--- src/rtl/int_to_fp_pkg.sv ---
// Shared definitions for the 16-bit integer to 13-bit float converter:
// field widths, FSM encoding, saturation value and the magnitude helper.
package int_to_fp_pkg;

  localparam int INT_W = 16;
  localparam int FP_W  = 13;
  localparam int EXP_W = 4;
  localparam int MAN_W = 8;

  // The exponent counts down from INT_W, so it needs one bit more than the field
  localparam logic [EXP_W:0]   EXP_START = 5'd16;
  localparam logic [FP_W-1:0]  FP_SAT    = 13'h1FFF;
  localparam logic [FP_W-1:0]  FP_ZERO   = 13'h0000;

  typedef enum logic [1:0] {
    ST_IDLE = 2'd0,
    ST_NORM = 2'd1,
    ST_DONE = 2'd2
  } state_t;

  // Magnitude of a two's-complement value; -32768 maps to 16'h8000 unsigned
  function automatic logic [INT_W-1:0] abs_mag(input logic [INT_W-1:0] v);
    logic [INT_W-1:0] m;
    if (v[INT_W-1]) begin
      m = ~v + 16'd1;
    end else begin
      m = v;
    end
    return m;
  endfunction

endpackage

--- src/rtl/int_to_fp.sv ---
// Sequential integer-to-float converter: normalizes the magnitude one bit per
// cycle and emits {sign, exp[3:0], mantissa[7:0]} with a done_tick pulse.
module int_to_fp
  import int_to_fp_pkg::*;
(
  input  logic              clk,
  input  logic              reset,
  input  logic              start,
  input  logic [INT_W-1:0]  din,
  output logic              ready,
  output logic              done_tick,
  output logic [FP_W-1:0]   dout,
  output logic              ovf
);

  state_t            state_r;
  logic              sign_r;
  logic [INT_W-1:0]  mag_r;
  logic [EXP_W:0]    exp_r;

  // Control FSM and datapath; all outputs are registered
  always_ff @(posedge clk) begin
    if (reset) begin
      state_r   <= ST_IDLE;
      sign_r    <= 1'b0;
      mag_r     <= '0;
      exp_r     <= '0;
      ready     <= 1'b1;
      done_tick <= 1'b0;
      dout      <= FP_ZERO;
      ovf       <= 1'b0;
    end else begin
      case (state_r)
        ST_IDLE: begin
          done_tick <= 1'b0;
          if (start) begin
            sign_r  <= din[INT_W-1];
            mag_r   <= abs_mag(din);
            exp_r   <= EXP_START;
            ready   <= 1'b0;
            state_r <= ST_NORM;
          end else begin
            ready   <= 1'b1;
          end
        end

        ST_NORM: begin
          if (mag_r == '0) begin
            dout      <= FP_ZERO;
            ovf       <= 1'b0;
            done_tick <= 1'b1;
            state_r   <= ST_DONE;
          end else if (mag_r[INT_W-1]) begin
            // An unshifted MSB means |din| = 2^15, which the 4-bit exponent cannot hold
            if (exp_r == EXP_START) begin
              dout <= FP_SAT;
              ovf  <= 1'b1;
            end else begin
              dout <= {sign_r, exp_r[EXP_W-1:0], mag_r[INT_W-1 -: MAN_W]};
              ovf  <= 1'b0;
            end
            done_tick <= 1'b1;
            state_r   <= ST_DONE;
          end else begin
            mag_r <= {mag_r[INT_W-2:0], 1'b0};
            exp_r <= exp_r - 5'd1;
          end
        end

        ST_DONE: begin
          done_tick <= 1'b0;
          ready     <= 1'b1;
          state_r   <= ST_IDLE;
        end

        default: begin
          done_tick <= 1'b0;
          ready     <= 1'b1;
          state_r   <= ST_IDLE;
        end
      endcase
    end
  end

endmodule

--- config.mk ---
export PLATFORM = ihp-sg13g2
export DESIGN_NAME = int_to_fp
export DESIGN_NICKNAME = d
export VERILOG_FILES = /design/src/rtl/int_to_fp_pkg.sv /design/src/rtl/int_to_fp.sv
export SDC_FILE = /design/constraint.sdc
export NUM_CORES = 1
export LEC_CHECK = 0
export BUFFER_PORTS_ARGS = -buffer_cell sg13g2_buf_2
export CORE_ASPECT_RATIO = 1.5
export CORE_MARGIN = 25
export CORE_UTILIZATION = 52
export DETAILED_ROUTE_END_ITERATION = 7
export PLACE_DENSITY = 0.78
export SYNTH_ARGS = -nofsm -noshare
export SYNTH_HDL_FRONTEND = slang
export SYNTH_SLANG_ARGS = --single-unit
export TNS_END_PERCENT = 1
--- constraint.sdc ---
create_clock -name clk -period 1.2 [get_ports clk]
set_input_delay 0.06 -clock clk [delete_from_list [all_inputs] [get_ports clk]]
set_output_delay 0.06 -clock clk [all_outputs]
set_load 0.02 [all_outputs]
--- ihp-sg13g2_excerpts/config.mk ---
# Excerpt of ihp-sg13g2/config.mk
# A value set with ?= is a default, which the design's own settings replace.
export DONT_USE_CELLS += \
sg13g2_lgcp_1 \
sg13g2_sighold \
sg13g2_slgcp_1 \
sg13g2_dfrbp_2
export CORE_MARGIN ?= 17.5
export PLACE_DENSITY ?= 0.65
export MIN_ROUTING_LAYER    ?= Metal2
export MAX_ROUTING_LAYER    ?= Metal5
--- ihp-sg13g2_excerpts/tech.lef ---
# Excerpt of ihp-sg13g2/lef/sg13g2_tech.lef
LAYER Metal1
  TYPE ROUTING ;
  DIRECTION HORIZONTAL ;
  PITCH 0.42 ;
  WIDTH 0.16 ;
END Metal1
LAYER Metal2
  TYPE ROUTING ;
  DIRECTION VERTICAL ;
  PITCH 0.48 ;
  WIDTH 0.20 ;
END Metal2
LAYER Metal3
  TYPE ROUTING ;
  DIRECTION HORIZONTAL ;
  PITCH 0.42 ;
  WIDTH 0.20 ;
END Metal3
LAYER Metal4
  TYPE ROUTING ;
  DIRECTION VERTICAL ;
  PITCH 0.48 ;
  WIDTH 0.20 ;
END Metal4
LAYER Metal5
  TYPE ROUTING ;
  DIRECTION HORIZONTAL ;
  PITCH 0.42 ;
  WIDTH 0.20 ;
END Metal5
# Excerpt of ihp-sg13g2/lef/sg13g2_stdcell.lef
SITE CoreSite
  CLASS CORE ;
  SIZE 0.48 BY 3.78 ;
END CoreSite
--- ihp-sg13g2_excerpts/setRC.tcl ---
# Excerpt of ihp-sg13g2/setRC.tcl
# Resistance in kohm and capacitance in pF, per um of wire. Final timing uses extracted values instead.
set_layer_rc -layer Metal2 -resistance 2.53519E-03 -capacitance 1.69121E-04
set_layer_rc -layer Metal3 -resistance 1.54329E-03 -capacitance 1.82832E-04
set_layer_rc -layer Metal4 -resistance 6.31424E-04 -capacitance 1.66454E-04
set_layer_rc -layer Metal5 -resistance 6.84051E-04 -capacitance 8.57431E-05
set_wire_rc -signal -resistance 2.07259E-03 -capacitance 1.73072E-04
set_wire_rc -clock -resistance 2.48603E-03 -capacitance 1.44812E-04
--- ihp-sg13g2_excerpts/cells.lib ---
/* An excerpt, not the whole library; the values are those that the flow read. Cells: for some kinds
   of gate, the type with the most instances after synthesis of the first run. Some cells of the
   worst setup path after synthesis of the first run are included. Some of that path's arcs have
   their delay table, in full. Where several tables fit an arc's edges, the slowest sets its delay;
   tables that set no delay on this path are left out. Other cells, attributes and tables are
   omitted. */
/* ihp-sg13g2/lib/sg13g2_stdcell_typ_1p20V_25C.lib */
library (sg13g2_stdcell_typ_1p20V_25C) {
  delay_model : table_lookup;
  capacitive_load_unit (1,pf);
  leakage_power_unit : "1pW";
  time_unit : "1ns";
  voltage_unit : "1V";
  nom_temperature : 25;
  nom_voltage : 1.2;
  operating_conditions (sg13g2_stdcell_typ_1p20V_25C) {
    process : 1;
    temperature : 25;
    voltage : 1.2;
  }
  lu_table_template (TIMING_DELAY_7x7ds1) {
    variable_1 : input_net_transition;
    variable_2 : total_output_net_capacitance;
  }
  cell (sg13g2_a21o_1) {
    area : 12.7008;
    pin (X) {
      direction : "output";
      function : "((A1*A2)+B1)";
      timing () {
        related_pin : "A2";
        timing_sense : positive_unate;
        timing_type : combinational;
        when : "!B1";
        cell_fall (TIMING_DELAY_7x7ds1) {
          index_1 ("0.0186, 0.0966, 0.174, 0.3294, 0.6408, 1.263, 2.5074");
          index_2 ("0.001, 0.0234, 0.039, 0.0648, 0.108, 0.18, 0.3");
          values ( \
            "0.100553, 0.165033, 0.201213, 0.259171, 0.355489, 0.515701, 0.782203", \
            "0.131804, 0.196942, 0.23306, 0.291116, 0.387456, 0.548023, 0.814058", \
            "0.153553, 0.220067, 0.256482, 0.31468, 0.411171, 0.57123, 0.837844", \
            "0.18601, 0.25557, 0.292401, 0.350942, 0.447564, 0.607951, 0.87445", \
            "0.229472, 0.306266, 0.343796, 0.40263, 0.499519, 0.660145, 0.926723", \
            "0.282862, 0.371853, 0.412092, 0.472445, 0.56862, 0.728643, 0.996356", \
            "0.351107, 0.459021, 0.503041, 0.567354, 0.664991, 0.826321, 1.09324" \
          );
        }
      }
    }
    pin (A1) {
      direction : "input";
      capacitance : 0.00271758;
    }
    pin (A2) {
      direction : "input";
      capacitance : 0.00280734;
    }
    pin (B1) {
      direction : "input";
      capacitance : 0.00263163;
    }
  }
  cell (sg13g2_a21oi_1) {
    area : 9.072;
    cell_leakage_power : 114.477;
    pin (Y) {
      direction : "output";
      function : "!((A1*A2)+B1)";
    }
    pin (A1) {
      direction : "input";
      capacitance : 0.00301392;
    }
    pin (A2) {
      direction : "input";
      capacitance : 0.00304949;
    }
    pin (B1) {
      direction : "input";
      capacitance : 0.00287829;
    }
  }
  cell (sg13g2_and4_1) {
    area : 14.5152;
    pin (X) {
      direction : "output";
      function : "(A*B*C*D)";
      timing () {
        related_pin : "C";
        timing_sense : positive_unate;
        timing_type : combinational;
        cell_rise (TIMING_DELAY_7x7ds1) {
          index_1 ("0.0186, 0.0966, 0.174, 0.3294, 0.6408, 1.263, 2.5074");
          index_2 ("0.001, 0.0234, 0.039, 0.0648, 0.108, 0.18, 0.3");
          values ( \
            "0.135677, 0.218892, 0.264012, 0.336482, 0.456441, 0.65585, 0.988265", \
            "0.163985, 0.247489, 0.292928, 0.36531, 0.48539, 0.684994, 1.01794", \
            "0.185561, 0.270213, 0.315775, 0.388469, 0.508559, 0.708161, 1.04128", \
            "0.219531, 0.307341, 0.353256, 0.42628, 0.546785, 0.74646, 1.07889", \
            "0.270197, 0.363509, 0.410133, 0.483019, 0.603446, 0.803371, 1.13614", \
            "0.337828, 0.445484, 0.495133, 0.56716, 0.688023, 0.887675, 1.21953", \
            "0.431613, 0.562597, 0.6174, 0.694354, 0.817206, 1.01706, 1.35046" \
          );
        }
      }
    }
    pin (A) {
      direction : "input";
      capacitance : 0.00236977;
    }
    pin (B) {
      direction : "input";
      capacitance : 0.00249579;
    }
    pin (C) {
      direction : "input";
      capacitance : 0.00249119;
    }
    pin (D) {
      direction : "input";
      capacitance : 0.00249915;
    }
  }
  cell (sg13g2_buf_2) {
    area : 9.072;
    pin (X) {
      direction : "output";
      function : "A";
      timing () {
        related_pin : "A";
        timing_sense : positive_unate;
        timing_type : combinational;
        cell_rise (TIMING_DELAY_7x7ds1) {
          index_1 ("0.0186, 0.0966, 0.174, 0.3294, 0.6408, 1.263, 2.5074");
          index_2 ("0.001, 0.0468, 0.078, 0.1296, 0.216, 0.36, 0.6");
          values ( \
            "0.0560683, 0.126202, 0.169967, 0.241918, 0.362315, 0.562233, 0.895548", \
            "0.0935084, 0.164723, 0.20844, 0.280341, 0.400506, 0.601202, 0.934418", \
            "0.117733, 0.190429, 0.234213, 0.306203, 0.42641, 0.626761, 0.960431", \
            "0.152792, 0.229717, 0.272788, 0.344359, 0.46425, 0.664215, 0.997503", \
            "0.200937, 0.287749, 0.330368, 0.401223, 0.520785, 0.719891, 1.05289", \
            "0.26609, 0.368462, 0.411913, 0.48229, 0.601108, 0.800279, 1.13212", \
            "0.354724, 0.48041, 0.528316, 0.600564, 0.719995, 0.917843, 1.24889" \
          );
        }
      }
    }
    pin (A) {
      direction : "input";
      capacitance : 0.00261926;
    }
  }
  cell (sg13g2_dfrbpq_1) {
    area : 48.9888;
    cell_leakage_power : 510.516;
    pin (Q) {
      direction : "output";
      function : "IQ";
    }
    pin (CLK) {
      direction : "input";
      capacitance : 0.00276968;
    }
    pin (D) {
      direction : "input";
      capacitance : 0.00141962;
    }
    pin (RESET_B) {
      direction : "input";
      capacitance : 0.00508666;
    }
    ff (IQ,IQN) {
      clear : "RESET_B'";
      clocked_on : "CLK";
      next_state : "D";
    }
  }
  cell (sg13g2_o21ai_1) {
    area : 9.072;
    cell_leakage_power : 126.64;
    pin (Y) {
      direction : "output";
      function : "!((A1+A2)*B1)";
    }
    pin (A1) {
      direction : "input";
      capacitance : 0.00337155;
    }
    pin (A2) {
      direction : "input";
      capacitance : 0.0033406;
    }
    pin (B1) {
      direction : "input";
      capacitance : 0.00320963;
    }
  }
}
=== Word-level counts from Yosys, hierarchy flattened ===
Cells that the tools add are included.

* Bits in registers: 40
* Input bits: 19
* Output and inout port bits: 16

* Add/subtract/negate cells: 2
* Eq/ne operators: 6
* Mux-type cells: 23
* Bitwise gates (word level): 2
* Reductions and logical operators: 10

{| class="wikitable"
|+ Operators with widths
! kind !! number
|-
| 16-bit two-way mux || 4
|-
| 13-bit two-way mux || 3
|-
| 16-bit case mux with 2 select lines || 1
|-
| 16-bit by 1-bit adder with 16-bit output (second input constant) || 1
|-
| 16-bit zero test || 1
|-
| 16-bit NOT || 1
|-
| 5-bit two-way mux || 3
|-
| 5-bit case mux with 2 select lines || 1
|-
| 1-bit two-way mux || 6
|-
| 2-bit two-way mux || 3
|-
| 2-bit != test (second input constant) || 3
|-
| 2-bit AND reduction || 3
|-
| 5-bit equality test (second input constant) || 1
|-
| 5-bit by 1-bit subtractor with 5-bit output (second input constant) || 1
|-
| 2-bit case mux with 2 select lines || 1
|-
| 4-bit AND reduction || 1
|-
| 2-bit nonzero test || 2
|-
| 3-bit != test (second input constant) || 1
|-
| 3-bit AND reduction || 1
|-
| 2-bit by 1-bit equality test with 1-bit output (second input constant) || 1
|-
| 2-bit zero test || 1
|-
| 1-bit case mux with 2 select lines || 1
|-
| 2-bit OR reduction || 1
|-
| 1-bit NOT || 1
|}

=== Depth between registers and ports, before layout ===
Gate-level depths: netlist of the first run.

* Depth after elaboration: 5
* Gate-level depth with buffers: 9
* Depth with buffers taken out: 5

=== Least setup slack after synthesis of the first run ===
Ideal clock, no wire load.

* Kind: flip-flop to flip-flop
* Start: register mag_r[15]
* End: register dout[10]
* Setup time: 119 ps
* Arrival time: 1049 ps
* Required time: 1081 ps
* Slack: 32 ps
* Stages on the path, launching flop included: 10
* Path buffers: 4
* Period minus slack after synthesis: 1168 ps
* Cell sequence: dfrbpq_1 > buf_8 > nor4_2 > and4_1 > buf_2 > o21ai_1 > buf_4 > and2_1 > buf_4 > a21o_1

* Longest elaborated chain between the ends: 3

{| class="wikitable"
|+ Ends and longest elaborated chain
! element !! line !! source
|-
| start, declared || int_to_fp.sv:18 || <nowiki>logic [INT_W-1:0] mag_r;</nowiki>
|-
| start signal, assigned || int_to_fp.sv:38 || <nowiki>mag_r <= abs_mag(din);</nowiki>
|-
| start signal, assigned || int_to_fp.sv:65 || <nowiki>mag_r <= {mag_r[INT_W-2:0], 1'b0};</nowiki>
|-
| 16-bit zero test || int_to_fp.sv:48 || <nowiki>if (mag_r == '0) begin</nowiki>
|-
| 2-bit nonzero test (no line) || -- ||
|-
| 2-bit AND reduction (no line) || -- ||
|-
| end signal, assigned || int_to_fp.sv:59 || <nowiki>dout <= {sign_r, exp_r[EXP_W-1:0], mag_r[INT_W-1 -: MAN_W]};</nowiki>
|-
| end, declared || int_to_fp.sv:12 || <nowiki>output logic [FP_W-1:0] dout,</nowiki>
|}

Parallel ways exist; a longest one is shown, timed or not.
A chain may end at the register's enable or synchronous reset.

=== Final worst setup path of the first run ===
* Start: register mag_r[3]
* End: register dout[3]

* Longest elaborated chain between the ends: 3

{| class="wikitable"
|+ Ends and longest elaborated chain
! element !! line
|-
| 16-bit zero test (*) || int_to_fp.sv:48
|-
| 2-bit nonzero test (no line) || --
|-
| 2-bit AND reduction (no line) || --
|}

Every way passes the cells marked *; elsewhere a longest branch is shown, timed or not.

=== Use of the excerpt's cells after synthesis of the first run ===
{| class="wikitable"
|+ Cells by type
! library cell !! number !! area of all instances (µm²)
|-
| dfrbpq_1 || 40 || 1959.6
|-
| a21oi_1 || 27 || 244.9
|-
| o21ai_1 || 26 || 235.9
|-
| a21o_1 || 15 || 190.5
|-
| buf_2 || 3 || 27.2
|-
| and4_1 || 1 || 14.5
|-
| types not in the excerpt (26) || 158 || 1529.5
|-
| total || 270 || 4202.1
|}

=== Slew, load and delay along the worst setup path after synthesis of the first run ===
Ideal clock, no wire load.

* Kind: flip-flop to flip-flop
* Clock arrival at the launching flip-flop: 0.0000 ns

{| class="wikitable"
|+ Arcs
! library cell !! timing arc !! transitions !! slew at the input (ns) !! fanout !! load capacitance (pF) !! cell delay (ns)
|-
| dfrbpq_1 || CLK->Q || rise->fall || 0.0000 || 1 || 0.0084 || 0.1635
|-
| buf_8 || A->X || fall->fall || 0.0358 || 8 || 0.0258 || 0.0800
|-
| nor4_2 || C->Y || fall->rise || 0.0258 || 2 || 0.0057 || 0.1218
|-
| and4_1 || C->X || rise->rise || 0.1113 || 1 || 0.0027 || 0.1743
|-
| buf_2 || A->X || rise->rise || 0.0400 || 6 || 0.0186 || 0.0935
|-
| o21ai_1 || A2->Y || rise->fall || 0.0499 || 1 || 0.0036 || 0.0599
|-
| buf_4 || A->X || fall->fall || 0.0474 || 10 || 0.0290 || 0.0958
|-
| and2_1 || B->X || fall->fall || 0.0376 || 1 || 0.0036 || 0.0766
|-
| buf_4 || A->X || fall->fall || 0.0232 || 7 || 0.0193 || 0.0774
|-
| a21o_1 || A2->X || fall->fall || 0.0299 || 1 || 0.0014 || 0.1063
|}

* Arrival time: 1.0491 ns
* Required time: 1.0810 ns
* Slack: 0.0319 ns

==> results.tsv, run 1 <==
metric	value	unit
initial_core_util	54.4	%
die_w	123	um
synthTopCellsByArea	dfrbpq_1, a221oi_1, a21oi_1	
grt_overflow	0	
cp-start-kind	flip-flop	
initialDrtViolationCount	100	
area_delta_synth_final	24.0	%
numCtsBuffers	9	
cts_root_buf	buf_4	
maxCapViolations	0	
gp_congestion	0.512	
fin_crit_sh	97.9	%
rrSetupSlack	0.03	ns
synth_common_cells	dfrbpq_1, a21oi_1, o21ai_1, inv_1, nor2_1	
synth_most_common_cell	dfrbpq_1	
dpl_worst_slack	0.00344	ns
avgSynthCellArea	15.6	sq um
multi_input_area	0.00203	sq mm
cts_buffer_depth	2	
tritoncts	done	
synth_ff_type	dfrbpq_1	
nWellTaps	0	
place_hpwl	6.85	mm
antenna_found_initial	0	
grt_max_degree	9	
period_needed	1.17	ns
clock_latency	0.22	ns
pin_count	35	
synthCells	270	
cts_num_sinks	40	
skew	0.00640	ns
grt_pass1_vias	2160	
required	1.28	ns
rows	28	
r2r_cells	5	
p_per_area	645	mW/mm^2
worstHoldStart	reset	
crit_end	dout[3]	
die_y	160	um
drv_fanout	0	
n_fill_cell	398	
timing.fmax	852	MHz
setup.worst_path.start	mag_r[3]	
cts_htree_levels	3	
setup_tns	0	ns
synth_warnings	1	
hold_viol	0	
die_area	0.0198	sq mm
synth_cell_type_count	32	
drt-pass1-iter-count	4	
track_usage	5.93	%
reg2reg_from	mag_r[3]	
tightestPinTransition	0.243	ns
core_area	0.00772	sq mm
nets	398	
diodes	0	
rsz0062_at_grt	yes	
power.total	3.36	mW
maxSlewViolCount	0	
final_layout_size_suffix_gt1_share	19.1	%
portBuffers	34	
rr_endpoint	dout[3]	
vias	2249	
setup_viol	0	
yosysTopAreaCell	dfrbpq_1	
path_class	flip-flop to flip-flop	
setup_ws	0.0258	ns
place_inst	363	
ant_nets	0	
grt_pass1_wl	13.3	mm
worst-path-max-fanout	8	
leakagePower	180	nW
peakVddDrop	4.00	mV
wl_per_cell	22.6	um
synthDominantCellAreaShare	46.6	%
slew_headroom	90.3	%
vias_per_cell	5.97	
ys_seq_area_share	46.6	%
route.detailed.drc	0	
clk_pin_slew	0.04	ns
routed_wl	8.51	mm
yosys_register_bits	40	
hp-class	primary input to flip-flop	
arrival	1.25	ns
syn_area	0.00420	sq mm
seq_area	0.00197	sq mm
endpoint_kind	flip-flop	
final_cells	377	
outcome	finished, final reports clean	
-- kinds of logic (layout without fill, tap and decap cells) --
logic type      after synthesis  after routing  share of synthesized area [%]
simple gates                 94             94                           20.8
compound gates               87             87                           22.5
flops                        40             40                           46.6
buf+inv                      38            106                           6.43
xor+xnor                      9              9                           3.11
other cells                   1             40                          0.173
mux                           1              1                          0.432
-- sequential cells by signal, indices dropped and copies added (netlist names) --
signal     flops
state_r        2
mag_r         16
ovf            1
exp_r          5
dout          13
done_tick      1
ready          1
sign_r         1
-- worst min path at each step --
stage | endpoint | depth (start not counted) | slack (ns)
after floorplan | mag_r[0] | 2 | 0.19
after global placement | exp_r[2] | 2 | 0.26
after detailed placement | exp_r[3] | 2 | 0.26
after CTS | mag_r[0] | 2 | 0.02
after global routing | exp_r[3] | 2 | 0.03
final | mag_r[0] | 2 | 0.04
-- layer usage --
| metal | wire length [um] | vias to the layer above | track usage [%] |
|---|---|---|---|
| Metal1 | - | 1182 | - |
| Metal2 | 4800 | 995 | 16.6 |
| Metal3 | 3250 | 72 | 8.04 |
| Metal4 | 462 | 0 | 0.0925 |
| Metal5 | 0 | - | 0 |
-- layout make-up --
| cell class | instances | share of cell area, % |
|---|---|---|
| Timing Repair Buffer | 74 | 12.8 |
| Tie cell | 40 | 5.57 |
| Clock buffer | 9 | 2.51 |
| Sequential cell | 40 | 37.7 |
| Inverter | 23 | 2.40 |
| Multi-Input combinational cell | 191 | 39.0 |
-- power breakdown --
part | internal (mW) | switching, mW
combinational | 0.314 | 0.423
clock | 0.274 | 0.276
sequential | 2.00 | 0.0711
-- placed cells by master (no fill, tap or decap), types with 3 or more instances in the layout --
cell	count
a21oi_2	3
buf_4	10
nor4_2	6
dfrbpq_2	3
a221oi_1	18
xor2_1	7
dfrbpq_1	37
nor2_1	20
nor4_1	4
nand2b_1	3
buf_8	3
nand3b_1	3
a21o_1	14
inv_1	23
o21ai_1	26
buf_2	40
nor3_1	10
nand2_1	19
buf_1	30
nand3_1	11
tiehi	40
a21oi_1	24
-- through the flow --
step | utilization, % | hold WS, ns | instance area, sq um
final | 67.5 | 0.0389 | 5210
after global routing | 67.5 | 0.0320 | 5210
after CTS | 65.6 | 0.0193 | 5070
after detailed placement | 63.8 | 0.257 | 4930
after global placement | 63.8 | 0.260 | 4930
after floorplan | - | 0.188 | 4490
-- worst max-delay path, cell delays in order (launching register included) --
cell and delay [ns]:
dfrbpq_2 0.20, nor4_2 0.18, and4_2 0.27, o21ai_1 0.12
buf_4 0.13, a221oi_1 0.14
-- what timing repair did --
action	CTS	global route
setup buffers	0	5
pin swaps	0	19
cloned	0	0
resized for setup	2	22
endpoints found under the setup margin	7	34
hold buffers	0	0
(Power assumes the default switching activity.)
==> run 2, diff against run 1 <==
- CORE_ASPECT_RATIO: 1.5 -> 2
- CTS_CLUSTER_SIZE: not set -> 5
==> run 2 against run 1 <==
Compared with the run above: worst hold slack better by 0.020 ns; clock-buffer cell count unchanged; routed wire length rose by 5.1%; global-route usage up 0.62 points; power up 1.6%; sequential power hardly changed; critical endpoint is now mag_r[11]; largest cell class unchanged; highest routed layer unchanged.
==> results.tsv, run 2 (synthesized netlist as in run 1, its figures left out) <==
metric	value	unit
p_per_area	644	mW/mm^2
initialDrtViolationCount	152	
cp-start-kind	flip-flop	
die_area	0.0201	sq mm
vias	2355	
grt_pass1_vias	2223	
core_area	0.00784	sq mm
arrival	1.30	ns
antenna_found_initial	0	
period_needed	1.20	ns
hp-class	primary input to flip-flop	
nWellTaps	0	
clock_latency	0.22	ns
cts_htree_levels	3	
numCtsBuffers	9	
maxSlewViolCount	0	
vias_per_cell	6.01	
maxCapViolations	0	
setup_viol	0	
rsz0062_at_grt	yes	
gp_congestion	0.500	
grt_use_metal3	7.81	%
routed_wl	8.94	mm
slew_headroom	87.0	%
largest_reg_flops	16	
final_layout_size_suffix_gt1_share	17.3	%
rrSetupSlack	0.001	ns
die_y	177	um
timing.hold.ws	0.0589	ns
multi_input_area	0.00201	sq mm
hold_buffers	0	
worst-path-max-fanout	6	
seq_power_share	60.4	%
route.detailed.drc	0	
grt_overflow	0	
final_common_cell	buf_1	
hold_viol	0	
use_metal4	0.662	%
initial_core_util	53.6	%
layout_common_cells	buf_1, tiehi, buf_2	
drv_fanout	0	
path_class	flip-flop to flip-flop	
grtUsagemetal2	19.1	%
nets	413	
area_delta_synth_final	26.1	%
cts_buffer_depth	2	
tightestPinTransition	0.326	ns
place_hpwl	7.37	mm
endpoint_kind	flip-flop	
leakagePower	182	nW
p_int	2.63	mW
grt_pass1_wl	14.3	mm
portBuffers	34	
n_fill_cell	409	
die_w	114	um
required	1.30	ns
power.switching	0.787	mW
ant_nets	0	
p_clk_share	16.1	%
clk_pin_slew	0.04	ns
grt_max_degree	9	
seq_area	0.00197	sq mm
drt-pass1-iter-count	4	
peakVddDrop	9.49	mV
top_regs	mag_r (16), dout (13), exp_r (5)	
cts_root_buf	buf_4	
pwr-share-comb	23.4	%
regMostFlops	mag_r	
rows	33	
outcome	finished, final reports clean	
fin_crit_sh	99.9	%
skew	0.00722	ns
track_usage	6.55	%
timing.fmax	834	MHz
cts_num_sinks	40	
diodes	0	
setup_ws	0.00118	ns
wl_per_cell	22.8	um
pin_count	35	
swShare	23.1	%
dpl_worst_slack	-0.00787	ns
busiest_layer	Metal2	
tritoncts	done	
-- run 2: final timing paths --
kind              startpoint   endpoint  cells after the start
hold / removal       din[15]     sign_r                      3
hold reg to reg    done_tick  done_tick                      2
setup reg to reg   mag_r[15]  mag_r[11]                      8
setup / recovery   mag_r[15]  mag_r[11]                      8
-- run 2: critical path, stage by stage (launching register included) --
cell      delay, ns
dfrbpq_2       0.19
buf_2          0.09
nand2b_1       0.09
a21o_1         0.17
a21o_1         0.14
buf_2          0.09
buf_8          0.08
nor4_1         0.16
nor2_1         0.08
-- run 2: timing repair --
| action | CTS | global route |
|---|---|---|
| pin swaps | 1 | 21 |
| setup buffers | 1 | 3 |
| endpoints found under the setup margin | 22 | 33 |
| resized for setup | 5 | 12 |
| hold endpoints to repair | 0 | 0 |
-- run 2: area by class of cell --
cell class,count,share of cell area (%)
flip-flops and latches,40,37.1
repair buffers,89,14.7
tie cells,40,5.48
multi-input cells,191,37.9
inverters,23,2.36
clock buffers,9,2.46
-- run 2: power groups by stage --
stage               clock network, mW  logic (mW)  registers (mW)
floorplan                           0       0.419            2.09
global placement                    0       0.735            2.07
detailed placement                  0       0.743            2.08
CTS                             0.566       0.760            2.06
global route                    0.614       0.886            2.07
finish                          0.551       0.799            2.06
-- run 2: routing by layer --
metal | part of all wire (%) | wire, um | vias up
Metal3 | 36 | 3240 | 85
Metal2 | 57 | 5060 | 1055
Metal4 | 7.2 | 648 | 0
Metal5 | 0 | 0 | -
Metal1 | - | - | 1215
-- run 2: per-stage QoR --
step                util [%]  total power, mW  instances  setup TNS (ns)  area, sq um
finish                  67.6             3.41        392               0         5300
global route            67.6             3.57        392           -1.39         5300
CTS                     66.8             3.39        389               0         5240
detailed placement      64.6             2.82        379         -0.0230         5070
global placement        64.6             2.81        379        -0.00702         5070
floorplan                  -             2.51        309               0         4490
==> run 3, diff against run 2 <==
- CELL_PAD_IN_SITES_DETAIL_PLACEMENT: not set -> 0
- CELL_PAD_IN_SITES_GLOBAL_PLACEMENT: not set -> 2
- CORE_UTILIZATION: 52 -> 34
- PLACE_DENSITY: 0.78 -> not set
- PLACE_DENSITY_LB_ADDON: not set -> 0.1
==> run 3 against run 2 <==
Compared with the run above: sequential power hardly changed; first-iteration DRC count is 12% lower; the run now ends with setup timing unresolved; critical path depth is 1 lower; combinational power is 4.0% higher; die area is 32% higher; cell area is 2.4% higher; highest routed layer unchanged; worst setup slack worse by 0.044 ns; routed wire length is 15% higher; flip-flop and latch count stayed put; via count is 2.7% lower; worst hold slack better by 0.016 ns.
==> results.tsv, run 3 (synthesized netlist as in run 1, its figures left out) <==
metric	value	unit
hold_viol	0	
path_buf_inv	2	
final_area	0.00543	sq mm
arrival	1.30	ns
endpoint_kind	flip-flop	
grt_max_degree	9	
period_needed	1.24	ns
clock_latency	0.17	ns
setup_ws	-0.0425	ns
wl_metal3	3.73	mm
cp-start-kind	flip-flop	
setup_viol	10	
cts_num_sinks	40	
timing.fmax	805	MHz
hold_buffers	0	
n_fill_cell	784	
rows	41	
numCtsBuffers	9	
hp-class	primary input to flip-flop	
maxSlewViolCount	0	
gp_congestion	0.508	
slowest_stage	and4_2	
place_area	0.00510	sq mm
cts_root_buf	buf_8	
largest_reg_flops	16	
final_common_cell	buf_1	
ant_nets	0	
routed_wl	10.2	mm
portBuffers	34	
drt-pass1-iter-count	4	
pin_count	35	
worst-path-max-fanout	5	
final_cells	393	
antenna_found_initial	0	
place_hpwl	8.41	mm
cts_htree_levels	3	
grt_overflow	0	
top_regs	mag_r (16), dout (13), exp_r (5)	
outcome	complete, but fails checks	
final_layout_size_suffix_gt1_share	18.6	%
tightestPinTransition	0.236	ns
path_class	flip-flop to flip-flop	
initialDrtViolationCount	134	
peakVddDrop	3.87	mV
required	1.26	ns
p_per_area	698	mW/mm^2
track_usage	5.55	%
regMostFlops	mag_r	
place_inst	383	
slowest_delay	0.27	ns
grt_pass1_wl	15.5	mm
wl_per_cell	26.1	um
die_w	129	um
leakagePower	431	nW
failed_checks	setup timing	
vias_per_cell	5.83	
route.detailed.drc	0	
path_delay_family	simple AND/OR/NAND/NOR gates	
nWellTaps	0	
skew	0.00349	ns
cp_common_cell	buf_1	
area_delta_synth_final	29.1	%
drv_fanout	0	
cts_buffer_depth	2	
clk_pin_slew	0.03	ns
crit_chain	nor4_2 -> and4_2 -> buf_1 -> buf_1 -> a221oi_1 -> o21ai_1 -> and2_1	
initial_core_util	34.9	%
maxCapViolations	0	
core_area	0.0121	sq mm
diodes	0	
metal4_length	551	um
fin_crit_sh	104	%
wl_metal2	5.97	mm
tritoncts	done	
vias	2292	
grt_pass1_vias	2322	
layout_common_cells	buf_1, tiehi, dfrbpq_1	
slew_headroom	90.6	%
rsz0062_at_grt	yes	
die_y	207	um
nets	414	
die_area	0.0267	sq mm
fin_util	45.0	%
-- run 3: changes by cell type in the layout (fill, tap and decap cells not counted), moves of 2 or more --
cell,delta
a21oi_2,+3
dfrbpq_2,-2
nand2_1,-2
buf_4,-7
a21oi_1,-3
dfrbpq_1,+2
nand2_2,+2
buf_8,+10
-- run 3: cell type report --
type | count | area, sq um | area share [%]
Sequential cell | 40 | 1960 | 36.1
Inverter | 23 | 125 | 2.31
Multi-Input combinational cell | 191 | 2020 | 37.2
Tie cell | 40 | 290 | 5.35
Timing Repair Buffer | 90 | 816 | 15.0
Clock buffer | 9 | 212 | 3.91
-- run 3: routing by layer --
layer	GRT usage, %	vias to the layer above	part of all wire (%)
Metal1	-	1210	-
Metal2	16.1	1036	58
Metal3	6.98	46	36
Metal4	0.193	0	5.4
Metal5	0	-	0
-- run 3: path summary, 6_finish.rpt --
| path | startpoint | endpoint | slack [ns] | cells after the start |
|---|---|---|---|---|
| setup / recovery | mag_r[2] | exp_r[1] | -0.04 | 7 |
| hold reg to reg | exp_r[4] | exp_r[4] | 0.29 | 2 |
| setup reg to reg | mag_r[2] | exp_r[1] | -0.04 | 7 |
| hold / removal | reset | state_r[0] | 0.08 | 2 |
-- run 3: repair_timing --
item	CTS	global route
setup buffers	0	1
pin swaps	3	19
setup endpoints to repair	35	35
resized for setup	7	15
cloned	0	0
-- run 3: report_power, final --
| part | switching (mW) | total, mW | internal [mW] |
|---|---|---|---|
| sequential | 0.0571 | 2.06 | 2.01 |
| combinational | 0.477 | 0.831 | 0.354 |
| clock | 0.343 | 0.892 | 0.549 |
-- run 3: worst reg2reg max path, delay by kind of cell, from the launching register on --
| family | cells | stage delay, ns |
|---|---|---|
| simple gates | 3 | 0.60 |
| flops | 1 | 0.19 |
| buf+inv | 2 | 0.15 |
| compound gates | 2 | 0.19 |
-- run 3: through the flow --
stage	power, mW	TNS (ns)	hold WS, ns	setup WS [ns]
5_1_grt	3.98	-1.91	0.0611	-0.122
4_1_cts	3.78	-0.137	0.0637	-0.0338
6_report	3.79	-0.136	0.0752	-0.0425
2_1_floorplan	2.51	0	0.188	0.0319
3_3_place_gp	2.85	-1.46	0.263	-0.0869
3_5_place_dp	2.85	-2.19	0.252	-0.120
